Note: the PDK is modified. The flow below ran on ASAP7 with modified .lib files, in which the cells' delays, pin capacitances and power were randomly rescaled. The results are therefore not those of the original ASAP7. The other PDK files (.lef, .gds, wire RC) are unchanged.

<file path="src/rtl/apb_slave_mem_checked_if.sv">
// APB3 bus bundle between a master (test environment) and the checked memory slave.
interface apb_slave_mem_checked_if #(
  parameter int ADDR_WIDTH = 8,
  parameter int DATA_WIDTH = 32
);
  logic                  PSEL;
  logic                  PENABLE;
  logic                  PWRITE;
  logic [ADDR_WIDTH-1:0] PADDR;
  logic [DATA_WIDTH-1:0] PWDATA;
  logic [DATA_WIDTH-1:0] PRDATA;
  logic                  PREADY;
  logic                  PSLVERR;

  modport master (
    output PSEL, PENABLE, PWRITE, PADDR, PWDATA,
    input  PRDATA, PREADY, PSLVERR
  );

  modport slave (
    input  PSEL, PENABLE, PWRITE, PADDR, PWDATA,
    output PRDATA, PREADY, PSLVERR
  );
endinterface

</file>
<file path="src/rtl/apb_slave_mem_checked.sv">
// APB3 word-addressed register memory with wait states and a protocol checker
// exposing sticky violation flags; erroring transfers raise PSLVERR and never write.
module apb_slave_mem_checked #(
  parameter int ADDR_WIDTH  = 8,
  parameter int DATA_WIDTH  = 32,
  parameter int DEPTH       = 64,
  parameter int WAIT_STATES = 0,
  parameter int ALIGN_CHECK = 1
) (
  input  logic                   PCLK,
  input  logic                   PRESET,
  apb_slave_mem_checked_if.slave apb,
  input  logic                   viol_clr,
  output logic [6:0]             viol_flags,
  output logic [15:0]            xfer_cnt
);
  localparam int OFF  = $clog2(DATA_WIDTH / 8);
  localparam int IDXW = ADDR_WIDTH - OFF;
  localparam int MW   = (DEPTH > 1) ? $clog2(DEPTH) : 1;

  typedef enum logic {IDLE, ACCESS} state_t;

  state_t                state_q;
  logic [ADDR_WIDTH-1:0] addr_q;
  logic                  write_q;
  logic [DATA_WIDTH-1:0] wdata_q;
  logic [DATA_WIDTH-1:0] prdata_q;
  logic [3:0]            wcnt_q;
  logic                  err_q;
  logic [6:0]            flags_q;
  logic [6:0]            flags_d;
  logic [15:0]           cnt_q;
  logic [15:0]           cnt_d;

  logic                  in_access;
  logic                  ready;
  logic                  addr_mm;
  logic                  wr_mm;
  logic                  data_mm;
  logic                  abort;
  logic                  oor;
  logic                  misal;
  logic                  slverr;
  logic                  done_read;
  logic                  mem_we;
  logic [IDXW-1:0]       idx;
  logic [DATA_WIDTH-1:0] rd_val;
  logic [6:0]            det;
  logic [DATA_WIDTH-1:0] rd_words [DEPTH];

  assign in_access = (state_q == ACCESS);
  assign ready     = in_access && (wcnt_q == 4'd0);
  assign idx       = addr_q[ADDR_WIDTH-1:OFF];
  assign oor       = ({1'b0, idx} >= (IDXW + 1)'(DEPTH));

  generate
    if (ALIGN_CHECK != 0 && OFF > 0) begin : g_align
      assign misal = |addr_q[OFF-1:0];
    end else begin : g_noalign
      assign misal = 1'b0;
    end
  endgenerate

  // The bus must hold the setup values for the whole access phase.
  assign addr_mm = in_access && (apb.PADDR != addr_q);
  assign wr_mm   = in_access && (apb.PWRITE != write_q);
  assign data_mm = in_access && write_q && (apb.PWDATA != wdata_q);
  assign abort   = in_access && !ready && !(apb.PSEL && apb.PENABLE);

  assign slverr    = ready && (oor || misal || err_q || addr_mm || wr_mm || data_mm);
  assign done_read = ready && !write_q;
  assign mem_we    = ready && write_q && !slverr;
  assign rd_val    = slverr ? '0 : rd_words[idx[MW-1:0]];

  assign apb.PREADY  = ready;
  assign apb.PSLVERR = slverr;
  assign apb.PRDATA  = done_read ? rd_val : prdata_q;

  assign det[0] = (state_q == IDLE) && apb.PENABLE;
  assign det[1] = addr_mm;
  assign det[2] = wr_mm;
  assign det[3] = data_mm;
  assign det[4] = abort;
  assign det[5] = ready && oor;
  assign det[6] = ready && misal;

  // A clear in the same cycle as a detection leaves the new detection set.
  assign flags_d = (viol_clr ? 7'd0 : flags_q) | det;
  assign cnt_d   = (ready && cnt_q != 16'hFFFF) ? cnt_q + 16'd1 : cnt_q;

  assign viol_flags = flags_q;
  assign xfer_cnt   = cnt_q;

  always_ff @(posedge PCLK or posedge PRESET) begin
    if (PRESET) begin
      state_q  <= IDLE;
      addr_q   <= '0;
      write_q  <= 1'b0;
      wdata_q  <= '0;
      prdata_q <= '0;
      wcnt_q   <= 4'd0;
      err_q    <= 1'b0;
      flags_q  <= 7'd0;
      cnt_q    <= 16'd0;
    end else begin
      flags_q <= flags_d;
      cnt_q   <= cnt_d;
      if (done_read) begin
        prdata_q <= rd_val;
      end
      case (state_q)
        IDLE: begin
          if (apb.PSEL && !apb.PENABLE) begin
            addr_q  <= apb.PADDR;
            write_q <= apb.PWRITE;
            wdata_q <= apb.PWDATA;
            wcnt_q  <= 4'(WAIT_STATES);
            err_q   <= 1'b0;
            state_q <= ACCESS;
          end
        end
        ACCESS: begin
          if (ready || abort) begin
            state_q <= IDLE;
          end else begin
            wcnt_q <= wcnt_q - 4'd1;
            err_q  <= err_q | addr_mm | wr_mm | data_mm;
          end
        end
        default: state_q <= IDLE;
      endcase
    end
  end

  generate
    for (genvar gi = 0; gi < DEPTH; gi++) begin : g_word
      logic [DATA_WIDTH-1:0] word_q;
      always_ff @(posedge PCLK or posedge PRESET) begin
        if (PRESET) begin
          word_q <= '0;
        end else if (mem_we && idx == IDXW'(gi)) begin
          word_q <= wdata_q;
        end
      end
      assign rd_words[gi] = word_q;
    end
  endgenerate
endmodule

</file>
<file path="src/flat_wrapper.sv">
// flat-port wrapper written by rule: the top's interface ports become plain ports
module apb_slave_mem_checked_flat 
#(
  parameter int ADDR_WIDTH  = 8,
  parameter int DATA_WIDTH  = 32,
  parameter int DEPTH       = 64,
  parameter int WAIT_STATES = 0,
  parameter int ALIGN_CHECK = 1
)
  (PCLK, PRESET, viol_clr, viol_flags, xfer_cnt, apb_PSEL, apb_PENABLE, apb_PWRITE, apb_PADDR, apb_PWDATA, apb_PRDATA, apb_PREADY, apb_PSLVERR);
  apb_slave_mem_checked_if #(.ADDR_WIDTH(ADDR_WIDTH), .DATA_WIDTH(DATA_WIDTH)) apb_i ();
  input  logic PCLK;
  input  logic PRESET;
  input  logic viol_clr;
  output logic [6:0] viol_flags;
  output logic [15:0] xfer_cnt;
  input wire logic [$bits(apb_i.PSEL)-1:0] apb_PSEL;
  input wire logic [$bits(apb_i.PENABLE)-1:0] apb_PENABLE;
  input wire logic [$bits(apb_i.PWRITE)-1:0] apb_PWRITE;
  input wire logic [$bits(apb_i.PADDR)-1:0] apb_PADDR;
  input wire logic [$bits(apb_i.PWDATA)-1:0] apb_PWDATA;
  output wire logic [$bits(apb_i.PRDATA)-1:0] apb_PRDATA;
  output wire logic [$bits(apb_i.PREADY)-1:0] apb_PREADY;
  output wire logic [$bits(apb_i.PSLVERR)-1:0] apb_PSLVERR;
  assign apb_i.PSEL = apb_PSEL;
  assign apb_i.PENABLE = apb_PENABLE;
  assign apb_i.PWRITE = apb_PWRITE;
  assign apb_i.PADDR = apb_PADDR;
  assign apb_i.PWDATA = apb_PWDATA;
  assign apb_PRDATA = apb_i.PRDATA;
  assign apb_PREADY = apb_i.PREADY;
  assign apb_PSLVERR = apb_i.PSLVERR;
  apb_slave_mem_checked #(.ADDR_WIDTH(ADDR_WIDTH), .DATA_WIDTH(DATA_WIDTH), .DEPTH(DEPTH), .WAIT_STATES(WAIT_STATES), .ALIGN_CHECK(ALIGN_CHECK)) u_core (.PCLK(PCLK), .PRESET(PRESET), .apb(apb_i), .viol_clr(viol_clr), .viol_flags(viol_flags), .xfer_cnt(xfer_cnt));
endmodule
</file>
<file path="config.mk">
export PLATFORM = asap7
export DESIGN_NAME = apb_slave_mem_checked_flat
export DESIGN_NICKNAME = d
export VERILOG_FILES = /design/src/rtl/apb_slave_mem_checked_if.sv /design/src/rtl/apb_slave_mem_checked.sv /design/src/flat_wrapper.sv
export SDC_FILE = /design/constraint.sdc
export NUM_CORES = 2
export LEC_CHECK = 0
export BUFFER_PORTS_ARGS = -buffer_cell BUFx2_ASAP7_75t_R
export CAP_MARGIN = 20
export CELL_PAD_IN_SITES_DETAIL_PLACEMENT = 0
export CELL_PAD_IN_SITES_GLOBAL_PLACEMENT = 1
export CORE_UTILIZATION = 53
export CORNER = WC
export CTS_CLUSTER_SIZE = 24
export DETAILED_ROUTE_END_ITERATION = 10
export PLACE_DENSITY = 0.9
export RECOVER_POWER = 100
export SYNTH_ARGS = -nofsm -noshare
export SYNTH_HDL_FRONTEND = slang
export SYNTH_SLANG_ARGS = --single-unit
export WC_NLDM_LIB_FILES = /design/modified/asap7sc7p5t_AO_RVT_SS_nldm_211120.lib /design/modified/asap7sc7p5t_INVBUF_RVT_SS_nldm_220122.lib /design/modified/asap7sc7p5t_OA_RVT_SS_nldm_211120.lib /design/modified/asap7sc7p5t_SIMPLE_RVT_SS_nldm_211120.lib /design/modified/asap7sc7p5t_SEQ_RVT_SS_nldm_220123.lib
</file>
<file path="constraint.sdc">
# times in ps, capacitances in fF
create_clock -name PCLK -period 12020 [get_ports PCLK]
set_input_delay 601 -clock PCLK [delete_from_list [all_inputs] [get_ports PCLK]]
set_output_delay 601 -clock PCLK [all_outputs]
set_load 5 [all_outputs]
</file>
<file path="asap7_excerpts/config.mk">
# From asap7/config.mk (excerpt)
# The design's config.mk overrides what is set with ?=.
export DONT_USE_CELLS          = *x1p*_ASAP7* *xp*_ASAP7*
export DONT_USE_CELLS          += SDF* ICG*
export PLACE_DENSITY ?= 0.60
export MIN_ROUTING_LAYER       ?= M2
export MIN_CLK_ROUTING_LAYER   ?= M4
export MAX_ROUTING_LAYER       ?= M7
</file>
<file path="asap7_excerpts/tech.lef">
# From asap7/lef/asap7_tech_1x_201209.lef (excerpt)
LAYER M1
  TYPE ROUTING ;
  DIRECTION VERTICAL ;
  PITCH 0.036 ;
  WIDTH 0.018 ;
END M1
LAYER M2
  TYPE ROUTING ;
  DIRECTION HORIZONTAL ;
  WIDTH 0.018 ;
  PITCH 0.045 0.036 ;
END M2
LAYER M3
  TYPE ROUTING ;
  DIRECTION VERTICAL ;
  PITCH 0.036 ;
  WIDTH 0.018 ;
END M3
LAYER M4
  TYPE ROUTING ;
  DIRECTION HORIZONTAL ;
  PITCH 0.048 ;
  WIDTH 0.024 ;
END M4
LAYER M5
  TYPE ROUTING ;
  DIRECTION VERTICAL ;
  PITCH 0.048 ;
  WIDTH 0.024 ;
END M5
LAYER M6
  TYPE ROUTING ;
  DIRECTION HORIZONTAL ;
  PITCH 0.064 ;
  WIDTH 0.032 ;
END M6
LAYER M7
  TYPE ROUTING ;
  DIRECTION VERTICAL ;
  PITCH 0.064 ;
  WIDTH 0.032 ;
  TYPE ROUTING ;
  DIRECTION VERTICAL ;
END M7
# From asap7/lef/asap7sc7p5t_28_R_1x_220121a.lef (excerpt)
SITE asap7sc7p5t
  CLASS CORE ;
  SIZE 0.054 BY 0.270 ;
END asap7sc7p5t
</file>
<file path="asap7_excerpts/setRC.tcl">
# From asap7/setRC.tcl (excerpt)
# Resistance in kohm and capacitance in fF, per um of wire. Final timing uses extracted values instead.
set_layer_rc -layer M2 -resistance 4.62311E-02 -capacitance 1.84542E-01
set_layer_rc -layer M3 -resistance 3.63251E-02 -capacitance 1.53955E-01
set_layer_rc -layer M4 -resistance 2.03083E-02 -capacitance 1.89434E-01
set_layer_rc -layer M5 -resistance 1.93005E-02 -capacitance 1.71593E-01
set_layer_rc -layer M6 -resistance 1.18619E-02 -capacitance 1.76146E-01
set_layer_rc -layer M7 -resistance 1.25311E-02 -capacitance 1.47030E-01
set_wire_rc -signal -resistance 3.23151E-02 -capacitance 1.73323E-01
set_wire_rc -clock -resistance 5.13971E-02 -capacitance 1.44549E-01
</file>
<file path="asap7_excerpts/modified/cells.lib">
/* Modified .lib (not the original ASAP7 values) */
/* An excerpt, not the whole library; the values are the modified ones that the flow read. It holds,
   for a selection of cell families, the type with the most instances after synthesis. Some cells of
   the worst setup path after layout are included. Some of that path's arcs have their delay table,
   with only the index points near the path's slews and loads. Where several tables fit an arc's
   edges, the slowest sets its delay; tables that set no delay on this path are left out. Further
   tables are examples, with their first few index points only. Units and nominal conditions, the
   same in each file, are given once. Other cells, attributes and tables are omitted. */
/* /design/modified/asap7sc7p5t_AO_RVT_SS_nldm_211120.lib (modified) */
library (asap7sc7p5t_AO_RVT_SS_nldm_211120) {
  delay_model : table_lookup;
  capacitive_load_unit (1,ff);
  leakage_power_unit : "1pW";
  time_unit : "1ps";
  voltage_unit : "1V";
  input_threshold_pct_fall : 50;
  input_threshold_pct_rise : 50;
  nom_voltage : 0.63;
  output_threshold_pct_fall : 50;
  output_threshold_pct_rise : 50;
  slew_lower_threshold_pct_fall : 10;
  slew_lower_threshold_pct_rise : 10;
  slew_upper_threshold_pct_fall : 90;
  slew_upper_threshold_pct_rise : 90;
  lu_table_template (delay_template_7x7_x1) {
    variable_1 : input_net_transition;
    variable_2 : total_output_net_capacitance;
  }
  power_lut_template (power_template_7x7_x1) {
    variable_1 : input_transition_time;
    variable_2 : total_output_net_capacitance;
  }
  cell (AO21x1_ASAP7_75t_R) {
    area : 0.08748;
    pin (Y) {
      direction : output;
      function : "(A1 * A2) + (B)";
      timing () {
        related_pin : "A2";
        timing_sense : positive_unate;
        timing_type : combinational;
        cell_fall (delay_template_7x7_x1) {
          index_1 ("40, 80, 160");
          index_2 ("0.72, 1.44, 2.88");
          values ( \
            "36.5296, 40.8182, 48.3484", \
            "43.9824, 48.6169, 56.4475", \
            "54.2074, 59.1018, 67.0629" \
          );
        }
      }
    }
    pin (A1) {
      direction : input;
      capacitance : 0.483636;
      rise_capacitance : 0.483636;
      fall_capacitance : 0.476636;
    }
    pin (A2) {
      direction : input;
      capacitance : 0.496557;
      rise_capacitance : 0.496333;
      fall_capacitance : 0.496557;
    }
    pin (B) {
      direction : input;
      capacitance : 0.497393;
      rise_capacitance : 0.493821;
      fall_capacitance : 0.497393;
    }
  }
  cell (AOI21x1_ASAP7_75t_R) {
    area : 0.11664;
    leakage_power () {
      value : 1320.4;
    }
    pin (Y) {
      direction : output;
      function : "(!A1 * !B) + (!A2 * !B)";
      internal_power () {
        related_pin : "B";
        when : "(!A1 * !A2)";
        rise_power (power_template_7x7_x1) {
          index_1 ("5, 10");
          index_2 ("0.36, 0.72, 1.44");
          values ( \
            "0.170554, 0.172643, 0.174674", \
            "0.167615, 0.168722, 0.171597" \
          );
        }
      }
    }
    pin (A1) {
      direction : input;
      capacitance : 0.967683;
      rise_capacitance : 0.959561;
      fall_capacitance : 0.967683;
    }
    pin (A2) {
      direction : input;
      capacitance : 0.832231;
      rise_capacitance : 0.832231;
      fall_capacitance : 0.830117;
    }
    pin (B) {
      direction : input;
      capacitance : 1.00237;
      rise_capacitance : 1.00237;
      fall_capacitance : 1.00039;
    }
  }
}
/* /design/modified/asap7sc7p5t_INVBUF_RVT_SS_nldm_220122.lib (modified) */
library (asap7sc7p5t_INVBUF_RVT_SS_nldm_211120) {
  lu_table_template (delay_template_7x7_x1) {
    variable_1 : input_net_transition;
    variable_2 : total_output_net_capacitance;
  }
  cell (BUFx2_ASAP7_75t_R) {
    area : 0.0729;
    leakage_power () {
      value : 961.809;
    }
    pin (Y) {
      direction : output;
      function : "A";
      timing () {
        related_pin : "A";
        timing_sense : positive_unate;
        timing_type : combinational;
        cell_fall (delay_template_7x7_x1) {
          index_1 ("20, 40, 80");
          index_2 ("2.88, 5.76, 11.52");
          values ( \
            "57.5387, 69.626, 91.8141", \
            "68.3076, 80.3469, 102.305", \
            "85.758, 98.2606, 120.569" \
          );
        }
      }
    }
    pin (A) {
      direction : input;
      capacitance : 0.44572;
      rise_capacitance : 0.44572;
      fall_capacitance : 0.44561;
    }
  }
  cell (INVx1_ASAP7_75t_R) {
    area : 0.04374;
    leakage_power () {
      value : 332.364;
    }
    pin (Y) {
      direction : output;
      function : "!A";
      timing () {
        related_pin : "A";
        timing_sense : negative_unate;
        timing_type : combinational;
        cell_rise (delay_template_7x7_x1) {
          index_1 ("5, 10, 20");
          index_2 ("0.72, 1.44, 2.88");
          values ( \
            "12.8175, 18.8641, 30.8035", \
            "15.1001, 21.1884, 33.1415", \
            "19.6209, 25.8372, 37.8171" \
          );
        }
      }
    }
    pin (A) {
      direction : input;
      capacitance : 0.503526;
      rise_capacitance : 0.503526;
      fall_capacitance : 0.502957;
    }
  }
}
/* /design/modified/asap7sc7p5t_OA_RVT_SS_nldm_211120.lib (modified) */
library (asap7sc7p5t_OA_RVT_SS_nldm_211120) {
  lu_table_template (delay_template_7x7_x1) {
    variable_1 : input_net_transition;
    variable_2 : total_output_net_capacitance;
  }
  cell (OA211x2_ASAP7_75t_R) {
    area : 0.11664;
    leakage_power () {
      value : 1167.25;
    }
    pin (Y) {
      direction : output;
      function : "(A1 * B * C) + (A2 * B * C)";
    }
    pin (A1) {
      direction : input;
      capacitance : 0.420842;
      rise_capacitance : 0.41855;
      fall_capacitance : 0.420842;
    }
    pin (A2) {
      direction : input;
      capacitance : 0.447705;
      rise_capacitance : 0.447705;
      fall_capacitance : 0.447286;
    }
    pin (B) {
      direction : input;
      capacitance : 0.339396;
      rise_capacitance : 0.339396;
      fall_capacitance : 0.33474;
    }
    pin (C) {
      direction : input;
      capacitance : 0.348895;
      rise_capacitance : 0.348895;
      fall_capacitance : 0.34249;
    }
  }
  cell (OA33x2_ASAP7_75t_R) {
    area : 0.1458;
    pin (Y) {
      direction : output;
      function : "(A1 * B1) + (A1 * B2) + (A1 * B3) + (A2 * B1) + (A2 * B2) + (A2 * B3) + (A3 * B1) + (A3 * B2) + (A3 * B3)";
      timing () {
        related_pin : "A2";
        timing_sense : positive_unate;
        timing_type : combinational;
        when : "(!A1 * !A3 * B1 * !B2 * !B3)";
        cell_fall (delay_template_7x7_x1) {
          index_1 ("40, 80, 160");
          index_2 ("2.88, 5.76, 11.52");
          values ( \
            "127.007, 145.664, 175.474", \
            "142.196, 160.834, 190.603", \
            "167.942, 187.263, 217.765" \
          );
        }
      }
    }
    pin (A1) {
      direction : input;
      capacitance : 0.442187;
      rise_capacitance : 0.442186;
      fall_capacitance : 0.442187;
    }
    pin (A2) {
      direction : input;
      capacitance : 0.415973;
      rise_capacitance : 0.415973;
      fall_capacitance : 0.414721;
    }
    pin (A3) {
      direction : input;
      capacitance : 0.47337;
      rise_capacitance : 0.47337;
      fall_capacitance : 0.466734;
    }
    pin (B1) {
      direction : input;
      capacitance : 0.471821;
      rise_capacitance : 0.467757;
      fall_capacitance : 0.471821;
    }
    pin (B2) {
      direction : input;
      capacitance : 0.453475;
      rise_capacitance : 0.450191;
      fall_capacitance : 0.453475;
    }
    pin (B3) {
      direction : input;
      capacitance : 0.505249;
      rise_capacitance : 0.505249;
      fall_capacitance : 0.504937;
    }
  }
}
/* /design/modified/asap7sc7p5t_SIMPLE_RVT_SS_nldm_211120.lib (modified) */
library (asap7sc7p5t_SIMPLE_RVT_SS_nldm_211120) {
  lu_table_template (delay_template_7x7_x1) {
    variable_1 : input_net_transition;
    variable_2 : total_output_net_capacitance;
  }
  power_lut_template (power_template_7x7_x1) {
    variable_1 : input_transition_time;
    variable_2 : total_output_net_capacitance;
  }
  cell (AND2x2_ASAP7_75t_R) {
    area : 0.08748;
    leakage_power () {
      value : 1400.25;
    }
    pin (Y) {
      direction : output;
      function : "(A * B)";
      internal_power () {
        related_pin : "B";
        rise_power (power_template_7x7_x1) {
          index_1 ("5, 10");
          index_2 ("1.44, 2.88, 5.76");
          values ( \
            "0.10969, 0.114469, 0.118714", \
            "0.108349, 0.112811, 0.117172" \
          );
        }
      }
    }
    pin (A) {
      direction : input;
      capacitance : 0.425121;
      rise_capacitance : 0.425121;
      fall_capacitance : 0.415296;
    }
    pin (B) {
      direction : input;
      capacitance : 0.465869;
      rise_capacitance : 0.465394;
      fall_capacitance : 0.465869;
    }
  }
  cell (AND4x1_ASAP7_75t_R) {
    area : 0.10206;
    pin (Y) {
      direction : output;
      function : "(A * B * C * D)";
      timing () {
        related_pin : "D";
        timing_sense : positive_unate;
        timing_type : combinational;
        cell_fall (delay_template_7x7_x1) {
          index_1 ("10, 20, 40");
          index_2 ("0.72, 1.44, 2.88");
          values ( \
            "33.0721, 38.4798, 48.2656", \
            "37.7207, 43.1397, 52.9093", \
            "46.5202, 51.9811, 61.7602" \
          );
        }
      }
    }
    pin (A) {
      direction : input;
      capacitance : 0.525408;
      rise_capacitance : 0.524783;
      fall_capacitance : 0.525408;
    }
    pin (B) {
      direction : input;
      capacitance : 0.485394;
      rise_capacitance : 0.485394;
      fall_capacitance : 0.477025;
    }
    pin (C) {
      direction : input;
      capacitance : 0.481944;
      rise_capacitance : 0.481944;
      fall_capacitance : 0.47212;
    }
    pin (D) {
      direction : input;
      capacitance : 0.500157;
      rise_capacitance : 0.500157;
      fall_capacitance : 0.489062;
    }
  }
  cell (NAND2x1_ASAP7_75t_R) {
    area : 0.08748;
    leakage_power () {
      value : 448.756;
    }
    pin (Y) {
      direction : output;
      function : "(!A) + (!B)";
      timing () {
        related_pin : "A";
        timing_sense : negative_unate;
        timing_type : combinational;
        cell_fall (delay_template_7x7_x1) {
          index_1 ("80, 160, 320");
          index_2 ("0.72, 1.44, 2.88");
          values ( \
            "33.3558, 41.1066, 53.884", \
            "41.2834, 52.3916, 69.6627", \
            "48.1605, 64.352, 89.1412" \
          );
        }
      }
    }
    pin (A) {
      direction : input;
      capacitance : 0.776915;
      rise_capacitance : 0.776915;
      fall_capacitance : 0.749633;
    }
    pin (B) {
      direction : input;
      capacitance : 0.776533;
      rise_capacitance : 0.776456;
      fall_capacitance : 0.776533;
    }
  }
  cell (NOR2x1_ASAP7_75t_R) {
    area : 0.08748;
    leakage_power () {
      value : 865.619;
    }
    pin (Y) {
      direction : output;
      function : "(!A * !B)";
      timing () {
        related_pin : "A";
        timing_sense : negative_unate;
        timing_type : combinational;
        cell_rise (delay_template_7x7_x1) {
          index_1 ("5, 10");
          index_2 ("0.72, 1.44, 2.88");
          values ( \
            "14.5025, 19.3386, 28.9052", \
            "16.1999, 21.0719, 30.6778" \
          );
        }
      }
    }
    pin (A) {
      direction : input;
      capacitance : 0.883793;
      rise_capacitance : 0.858306;
      fall_capacitance : 0.883793;
    }
    pin (B) {
      direction : input;
      capacitance : 0.898315;
      rise_capacitance : 0.898315;
      fall_capacitance : 0.896695;
    }
  }
  cell (OR3x1_ASAP7_75t_R) {
    area : 0.08748;
    leakage_power () {
      value : 444.644;
    }
    pin (Y) {
      direction : output;
      function : "(A) + (B) + (C)";
      timing () {
        related_pin : "A";
        timing_sense : positive_unate;
        timing_type : combinational;
        cell_rise (delay_template_7x7_x1) {
          index_1 ("5, 10, 20");
          index_2 ("0.72, 1.44");
          values ( \
            "30.6088, 38.363", \
            "33.3836, 41.1761", \
            "38.9175, 46.6686" \
          );
        }
      }
    }
    pin (A) {
      direction : input;
      capacitance : 0.587622;
      rise_capacitance : 0.587622;
      fall_capacitance : 0.58683;
    }
    pin (B) {
      direction : input;
      capacitance : 0.546666;
      rise_capacitance : 0.539611;
      fall_capacitance : 0.546666;
    }
    pin (C) {
      direction : input;
      capacitance : 0.547224;
      rise_capacitance : 0.537664;
      fall_capacitance : 0.547224;
    }
  }
  cell (TIEHIx1_ASAP7_75t_R) {
    area : 0.04374;
    leakage_power () {
      value : 0.56426;
    }
    pin (H) {
      direction : output;
      function : "1";
    }
  }
  cell (XNOR2x2_ASAP7_75t_R) {
    area : 0.16038;
    leakage_power () {
      value : 1607.18;
    }
    pin (Y) {
      direction : output;
      function : "(A * B) + (!A * !B)";
      timing () {
        related_pin : "A";
        timing_sense : positive_unate;
        timing_type : combinational;
        when : "B";
        cell_rise (delay_template_7x7_x1) {
          index_1 ("5, 10, 20");
          index_2 ("1.44, 2.88, 5.76");
          values ( \
            "47.6943, 56.4963, 71.7047", \
            "49.6737, 58.4788, 73.6886", \
            "53.5748, 62.3638, 77.5783" \
          );
        }
      }
    }
    pin (A) {
      direction : input;
      capacitance : 0.820994;
      rise_capacitance : 0.820253;
      fall_capacitance : 0.820994;
    }
    pin (B) {
      direction : input;
      capacitance : 0.7815;
      rise_capacitance : 0.7815;
      fall_capacitance : 0.70402;
    }
  }
}
/* /design/modified/asap7sc7p5t_SEQ_RVT_SS_nldm_220123.lib (modified) */
library (asap7sc7p5t_SEQ_RVT_SS_nldm_220123) {
  lu_table_template (delay_template_7x7) {
    variable_1 : input_net_transition;
    variable_2 : total_output_net_capacitance;
  }
  power_lut_template (passive_power_template_7x1) {
    variable_1 : input_transition_time;
  }
  cell (DFFASRHQNx1_ASAP7_75t_R) {
    area : 0.37908;
    leakage_power () {
      value : 1601.76;
    }
    pin (QN) {
      direction : output;
      function : "IQN";
      timing () {
        related_pin : "CLK";
        timing_sense : non_unate;
        timing_type : rising_edge;
        cell_rise (delay_template_7x7) {
          index_1 ("10, 20, 40");
          index_2 ("0.72, 1.44, 2.88, 5.76");
          values ( \
            "100.429, 111.018, 128.54, 157.548", \
            "105.263, 115.862, 133.387, 162.395", \
            "114.288, 124.861, 142.381, 171.4" \
          );
        }
      }
    }
    pin (CLK) {
      direction : input;
      capacitance : 0.321147;
      rise_capacitance : 0.321147;
      fall_capacitance : 0.320713;
      internal_power () {
        when : "(!D * !RESETN * !SETN * !QN)";
        rise_power (passive_power_template_7x1) {
          index_1 ("5, 10, 20");
          values ( \
            "0.227127, 0.225445, 0.22278" \
          );
        }
      }
    }
    pin (D) {
      direction : input;
      capacitance : 0.39058;
      rise_capacitance : 0.39058;
      fall_capacitance : 0.386053;
    }
    pin (RESETN) {
      direction : input;
      capacitance : 0.520979;
      rise_capacitance : 0.520979;
      fall_capacitance : 0.518789;
    }
    pin (SETN) {
      direction : input;
      capacitance : 0.759543;
      rise_capacitance : 0.759543;
      fall_capacitance : 0.759166;
    }
    ff (IQN,IQNN) {
      clear : "!SETN";
      clocked_on : "CLK";
      next_state : "!D";
      preset : "!RESETN";
    }
  }
}
</file>
# results with the modified .lib
### Word-level counts from Yosys, hierarchy flattened

Index checks and enable logic that the tools add are counted.

| cells by class | value |
|---|---|
| add/subtract/negate cells | 2 |
| $lt $le $gt $ge | 1 |
| equal/unequal tests | 69 |
| multiplexer cells | 15 |
| bitwise operators | 6 |
| reduce and logical (&&, ||, !) cells | 95 |

Operator list:

| cell | count |
|---|---|
| $bmux 32 s6 | 1 |
| $eq 6x6->1 const B | 32 |
| $mux 32 | 4 |
| $eq 6x5->1 const B | 16 |
| $logic_and 1x1->1 | 80 |
| $eq 6x4->1 const B | 8 |
| $ne 32x32->1 | 1 |
| $eq 6x3->1 const B | 4 |
| $add 16x1->16 const B | 1 |
| $ne 16x16->1 const B | 1 |
| $eq 6x2->1 const B | 2 |
| $mux 4 | 2 |
| $ne 8x8->1 | 1 |
| $pmux 4 s2 | 1 |
| $ge 7x7->1 const B | 1 |
| $mux 7 | 1 |
| $not 6->7 | 1 |
| $or 7x7->7 | 1 |
| $eq 6x1->1 const B | 1 |
| $logic_not 6->1 | 1 |
| $logic_not 1->1 | 5 |
| $logic_or 1x1->1 | 5 |
| $logic_not 4->1 | 1 |
| $mux 1 | 4 |
| 8 further kinds | 13 |

| storage, ports and cells | value |
|---|---|
| register bits | 2,150 |
| input port bits | 46 |
| output and inout bits | 57 |

### Longest topological paths before layout

| depth | value |
|---|---|
| word-level depth | 9 |
| gate-level depth with buffers | 11 |
| depth with buffers taken out | 7 |

### Worst setup path after synthesis

No wires, ideal clock.

| path | value |
|---|---|
| path type | input to output |
| start | input apb_PWDATA[25] |
| end | output apb_PRDATA[30] |
| arrival | 1,286.0 ps |
| required time | 11,419.0 ps |
| slack | 10,133.0 ps |
| stages | 9 |
| path buffers | 2 |
| cells stage by stage | XNOR2x1 > OR4x1 > OR5x1 > OR4x1 > AOI21x1 > BUFx3 > AND2x2 > BUFx2 > AO21x1 |

| on the way | value |
|---|---|
| word-level cells in the longest chain between the ends | 6 |

Ends and longest elaborated chain:

| element | RTL line | source |
|---|---|---|
| start, declared | flat_wrapper.sv:21 | `input wire logic [$bits(apb_i.PWDATA)-1:0] apb_PWDATA;` |
| $ne 32x32->1 | apb_slave_mem_checked.sv:67 | `assign data_mm = in_access && write_q && (apb.PWDATA != wdata_q);` |
| $logic_and 1x1->1 | apb_slave_mem_checked.sv:67 |  |
| $logic_or 1x1->1 | apb_slave_mem_checked.sv:70 | `assign slverr = ready && (oor \|\| misal \|\| err_q \|\| addr_mm \|\| wr_mm \|\| data_mm);` |
| $logic_and 1x1->1 | apb_slave_mem_checked.sv:70 |  |
| $mux 32 | apb_slave_mem_checked.sv:73 | `assign rd_val = slverr ? '0 : rd_words[idx[MW-1:0]];` |
| $mux 32 | apb_slave_mem_checked.sv:77 | `assign apb.PRDATA = done_read ? rd_val : prdata_q;` |
| end, declared | flat_wrapper.sv:22 | `output wire logic [$bits(apb_i.PRDATA)-1:0] apb_PRDATA;` |

No other way between the ends.

### Worst setup path after layout

| path | value |
|---|---|
| start | register u_core.addr_q[3] |
| end | output apb_PRDATA[13] |

| on the way | value |
|---|---|
| word-level cells in the longest chain between the ends | 8 |
| elaborated cells on any way between the ends | 12 |
| classes of those cells | eq/ne (1); mux (5); bitwise (1); reduce/logical (5) |

Ends and longest elaborated chain:

| element | RTL line | source |
|---|---|---|
| start, declared | apb_slave_mem_checked.sv:24 | `logic [ADDR_WIDTH-1:0] addr_q;` |
| start signal, assigned | apb_slave_mem_checked.sv:114 | `addr_q <= apb.PADDR;` |
| branches (longest 6 deep; another with $bmux 32 s6) | - |  |
| $mux 32 * | apb_slave_mem_checked.sv:73 |  |
| $mux 32 * | apb_slave_mem_checked.sv:77 |  |

Mark *: on every way between the ends. The select of a mux whose other input is x is not followed.

### Use of the excerpt's cells after synthesis

Instances and area:

| cell | count | total area (um^2) |
|---|---|---|
| DFFASRHQNx1 | 2,149 | 814.643 |
| AND2x2 | 2,057 | 179.946 |
| AOI21x1 | 2,051 | 239.229 |
| NAND2x1 | 1,087 | 95.091 |
| INVx1 | 1,072 | 46.889 |
| OA211x2 | 1,024 | 119.439 |
| BUFx2 | 852 | 62.111 |
| OA33x2 | 256 | 37.325 |
| AO21x1 | 167 | 14.609 |
| NOR2x1 | 79 | 6.911 |
| AND4x1 | 39 | 3.980 |
| XNOR2x2 | 25 | 4.010 |
| OR3x1 | 13 | 1.137 |
| TIEHIx1 | 1 | 0.044 |
| types not in the excerpt (23) | 433 | 53.727 |
| all cells | 11,305 | 1,679.091 |

### Slew, load and delay along the final worst setup path

Extracted parasitics: loads include the wires, and delays are computed at the effective capacitance, not at the whole load.

| launch | value |
|---|---|
| path type | register to output |
| launch clock arrival | 279.1 ps |

Arcs:

| cell | pins | transitions | input wire delay (ps) | input slew (ps) | load (fF) | cell delay (ps) | output arrival (ps) |
|---|---|---|---|---|---|---|---|
| DFFASRHQNx1 | CLK->QN | rise->rise | 0.0 | 33.5 | 1.59 | 123.7 | 402.8 |
| BUFx2 | A->Y | rise->rise | 0.1 | 56.8 | 49.69 | 287.7 | 690.6 |
| BUFx2 | A->Y | rise->rise | 28.9 | 596.0 | 50.14 | 410.6 | 1,130.1 |
| BUFx2 | A->Y | rise->rise | 12.3 | 595.3 | 46.28 | 397.5 | 1,539.9 |
| BUFx2 | A->Y | rise->rise | 9.3 | 543.8 | 40.81 | 351.2 | 1,900.4 |
| BUFx2 | A->Y | rise->rise | 28.5 | 499.0 | 25.28 | 274.8 | 2,203.7 |
| BUFx2 | A->Y | rise->rise | 7.3 | 308.6 | 32.06 | 267.6 | 2,478.6 |
| NAND2x1 | A->Y | rise->fall | 17.2 | 387.7 | 0.47 | 44.7 | 2,540.6 |
| OA211x2 | B->Y | fall->fall | 0.0 | 76.5 | 0.72 | 125.2 | 2,665.8 |
| OA33x2 | A2->Y | fall->fall | 0.1 | 43.3 | 3.12 | 129.5 | 2,795.3 |
| AO21x1 | A1->Y | fall->fall | 1.2 | 65.5 | 2.08 | 51.0 | 2,847.6 |
| AND4x1 | D->Y | fall->fall | 0.5 | 31.3 | 2.53 | 55.4 | 2,903.4 |
| AO21x1 | A2->Y | fall->fall | 0.5 | 41.7 | 1.28 | 40.2 | 2,944.1 |
| BUFx2 | A->Y | fall->fall | 0.1 | 23.4 | 5.42 | 69.5 | 3,013.7 |

| at the end point | value |
|---|---|
| arrival | 3,014.6 ps |
| required time | 11,419.0 ps |
| slack | 8,404.4 ps |

# results with the modified .lib
==> results.md <==
- Status: complete, but fails checks
- Failing checks: slew limit
- Comb pwr share: around 26%
- Avg Inst Size Synth: about 0.15 um^2
- Row cnt: approximately 210
- Grt M4 use: ~7%
- Antenna Nets Post-Route: 0
- Final instance area: 1810 um^2
- Largest net degree at the start of global routing: 81
- Placed instance area: 1750 um^2
- Global-route wire length before repair: around 66 mm
- Hold_buf cts: 0
- Critical Path RT: roughly 11000 ps
- Setup violators final: 0
- Area leader, netlist: DFFASRHQNx1
- Predominant post-synthesis flop cell: DFFASRHQNx1
- Critical path arrival: 3015 ps
- Relative slew margins: -120%
- Die area: 3400 um^2
- Min setup slack post-route: ~8400 ps
- Root Buffer Master: BUFx16f
- Cells after Synth: ~11k
- Cell internal pwr: approximately 0.25 mW
- Lkg Pwr: roughly 10000 nW
- I/O Pins: slightly above 100
- DRC: 0
- Sequential area share after synthesis: 48.5%
- Peak Freq: roughly 0.28 GHz
- Final Max Slew Viols: a little over 4k
- Netlist cell types: 37
- CP endpoint: apb_PRDATA[13]
- Ranking of synthesized cells by area: DFFASRHQNx1, AOI21x1, AND2x2, OA211x2, NAND2x1
- Switching power: 0.110 mW
- Worst-margin pin slew: 705 ps
- Setup bufs post-CTS: 0
- Area share of the largest cell type after synthesis: 48.5%
- HP Class: register to register
- Clock buffer count from CTS: 125
- Initial Util: between 50 and 60%
- Cell area after synthesis: between 1500 and 2000 um^2
- Top Usage Layer GRT: M2
- CP startpoint: u_core.addr_q[3]
- GRT Overall Usage: about 16%
- GR Util M2: between 30% and 40%
- FF-to-FF End: u_core.prdata_q[13]
- Fin crit period: ~3600 ps
- Flop pwr share: between 40 and 50%
- Critical setup path kind: register to output port
- M3 Track Usage GR: 32.6%
- Post-detail-place hpwl: around 29 mm
- Routed WL: around 46 mm
- Overflow left after global routing: 0
- First DRT Iteration DRCs: 3479
- Worst slack at placement: between 9000 and 10000 ps
- Area Growth Syn to Fin: 7.99%
- Drt first pass iters: 5
- Vias in the first global route: between 100k and 150k
- CTS resizes: 0
- RSZ-0062 raised after global routing: false
- Max Root-Sink Buffers: 4
- Vias: approximately 120k
- Synth top cells by count: DFFASRHQNx1, AND2x2, AOI21x1
- Fraction of layout cells with a size suffix above 1: a little under a third
- Crit share post-route: between 30 and 40%
- Startpoint type of the worst setup path: register
- Clk slew on worst S/H paths: roughly 33 ps
- Max cap viols: 0
- Clk network pwr share: between 30% and 40%
- VDD IR-drop max: 0.159 mV
- Sw Ratio: between 20% and 30%
- Most common cell in the netlist: DFFASRHQNx1
- Width of the die: 58.3 um
- Core area: between 3000 and 4000 um^2
- TNS Setup: 0 ps
- Die Y: a little under 60 um
- Synthesized flop and latch total: approximately 2.1k
- Yosys warning count: 1
- Antenna cells: 0
- CTS H-tree depth: 3
- Pwr Density: ~210 nW/um^2
- Clock latency on the worst-skew pair: roughly 280 ps
- WL/cell: 3.39 um
- Crit end category: output port
- Final hold viol count: 0
- Via density: ~8.7
- Crit Path Max Fanout: 67
- FF-to-FF Start: u_core.addr_q[3]
- TritonCTS clock tree: built
- Routability-driven placement congestion ratio: 0.608
- Fillcell total: 15.0k
- Register-to-Register Path Depth: 11
- Clk sinks: approximately 2.1k
- Util after Layout: ~57%
- Ys async rst share: 100%
- # nets final: about 13k
- Port Buffers: between 100 and 150
- Clock Skew: 32.6 ps
- Flop2flop setup slack: slightly above 9000 ps
-- power by group through the flow --
stage	sequential [mW]	clock (mW)	combinational (mW)
global route	0.162	0.120	0.0979
detailed placement	0.166	0	0.0940
CTS	0.161	0.114	0.0942
finish	0.162	0.115	0.0955
global placement	0.166	0	0.0936
floorplan	0.201	0	0.0759
-- cell families (layout without fill, tap and decap cells) --
family / Yosys count / count (layout) / synth area share (%)
AO/OA/AOI/OAI: 3621 / 3621 / 25.7
AND/OR/NAND/NOR: 3334 / 3334 / 17.6
flip-flops: 2149 / 2149 / 48.5
buffers and inverters: 2149 / 1729 / 7.67
XOR/XNOR: 50 / 50 / 0.491
other: 2 / 2150 / 0.00521
-- worst max-delay path, stage by stage, from the launching register on --
cell and delay, ps:
DFFASRHQNx1 124, BUFx2 288, BUFx2 411, BUFx2 398
BUFx2 351, BUFx2 275, BUFx2 268, NAND2x1 45
OA211x2 125, OA33x2 129, AO21x1 51, AND4x1 55
AO21x1 40, BUFx2 70
-- worst min-delay path by stage --
stage                               to  cells past startpoint  slack (ps)    startpoint
after floorplan           u_core.err_q                      1          97  u_core.err_q
after detailed placement  u_core.err_q                      1         102  u_core.err_q
final                     u_core.err_q                      1         103  u_core.err_q
after global routing      u_core.err_q                      1         106  u_core.err_q
after CTS                 u_core.err_q                      1         102  u_core.err_q
after global placement    u_core.err_q                      1         102  u_core.err_q
-- stage by stage --
stage | instances | hold WS [ps] | total power [mW]
after floorplan | 13500 | 97.4 | 0.277
after global placement | 13400 | 102 | 0.259
after detailed placement | 13400 | 102 | 0.260
after CTS | 13700 | 102 | 0.370
after global routing | 13700 | 106 | 0.379
final | 13700 | 103 | 0.372
-- state kept, by name (all words and copies together), names as in the netlist --
name / flops
u_core.wdata_q: 32
u_core.err_q: 1
u_core.viol_flags: 6
u_core.write_q: 1
u_core.addr_q: 8
u_core.wcnt_q: 4
u_core.prdata_q: 32
u_core.in_access: 1
u_core.g_word.word_q: 2048
u_core.xfer_cnt: 16
-- metal layers --
layer | wire [um] | vias up | part of all wire [%]
M7 | 4 | - | 0.0087
M6 | 21 | 2 | 0.045
M5 | 1190 | 21 | 2.6
M4 | 8810 | 755 | 19
M3 | 22800 | 11400 | 49
M2 | 13500 | 67800 | 29
M1 | - | 38600 | -
-- layout by cell type, fill, tap and decap left out, types with 86 or more instances in the layout --
cell	Yosys	routed
DFFASRHQNx1	2149	2149
INVx1	1072	1071
BUFx6f	1	86
OA33x2	256	256
BUFx3	221	113
NAND2x1	1087	1088
NOR2x1	79	92
BUFx2	852	239
BUFx24	0	124
AOI21x1	2051	2051
AO21x1	167	168
OA211x2	1024	1024
AND2x2	2057	2057
TIEHIx1	1	2149
-- area by class of cell --
| type | count | area [um^2] | share of cell area [%] |
|---|---|---|---|
| clock buffer | 166 | 61.7 | 3.40 |
| clock inverter | 64 | 5.29 | 0.292 |
| inverter | 1072 | 46.9 | 2.59 |
| multi-input combinational | 7005 | 733 | 40.4 |
| sequential | 2149 | 815 | 44.9 |
| tap | 626 | 18.3 | 1.01 |
| tie | 2150 | 94.0 | 5.19 |
| timing repair buffer | 427 | 39.1 | 2.16 |
Note: power is estimated with default switching activity, not from simulation.
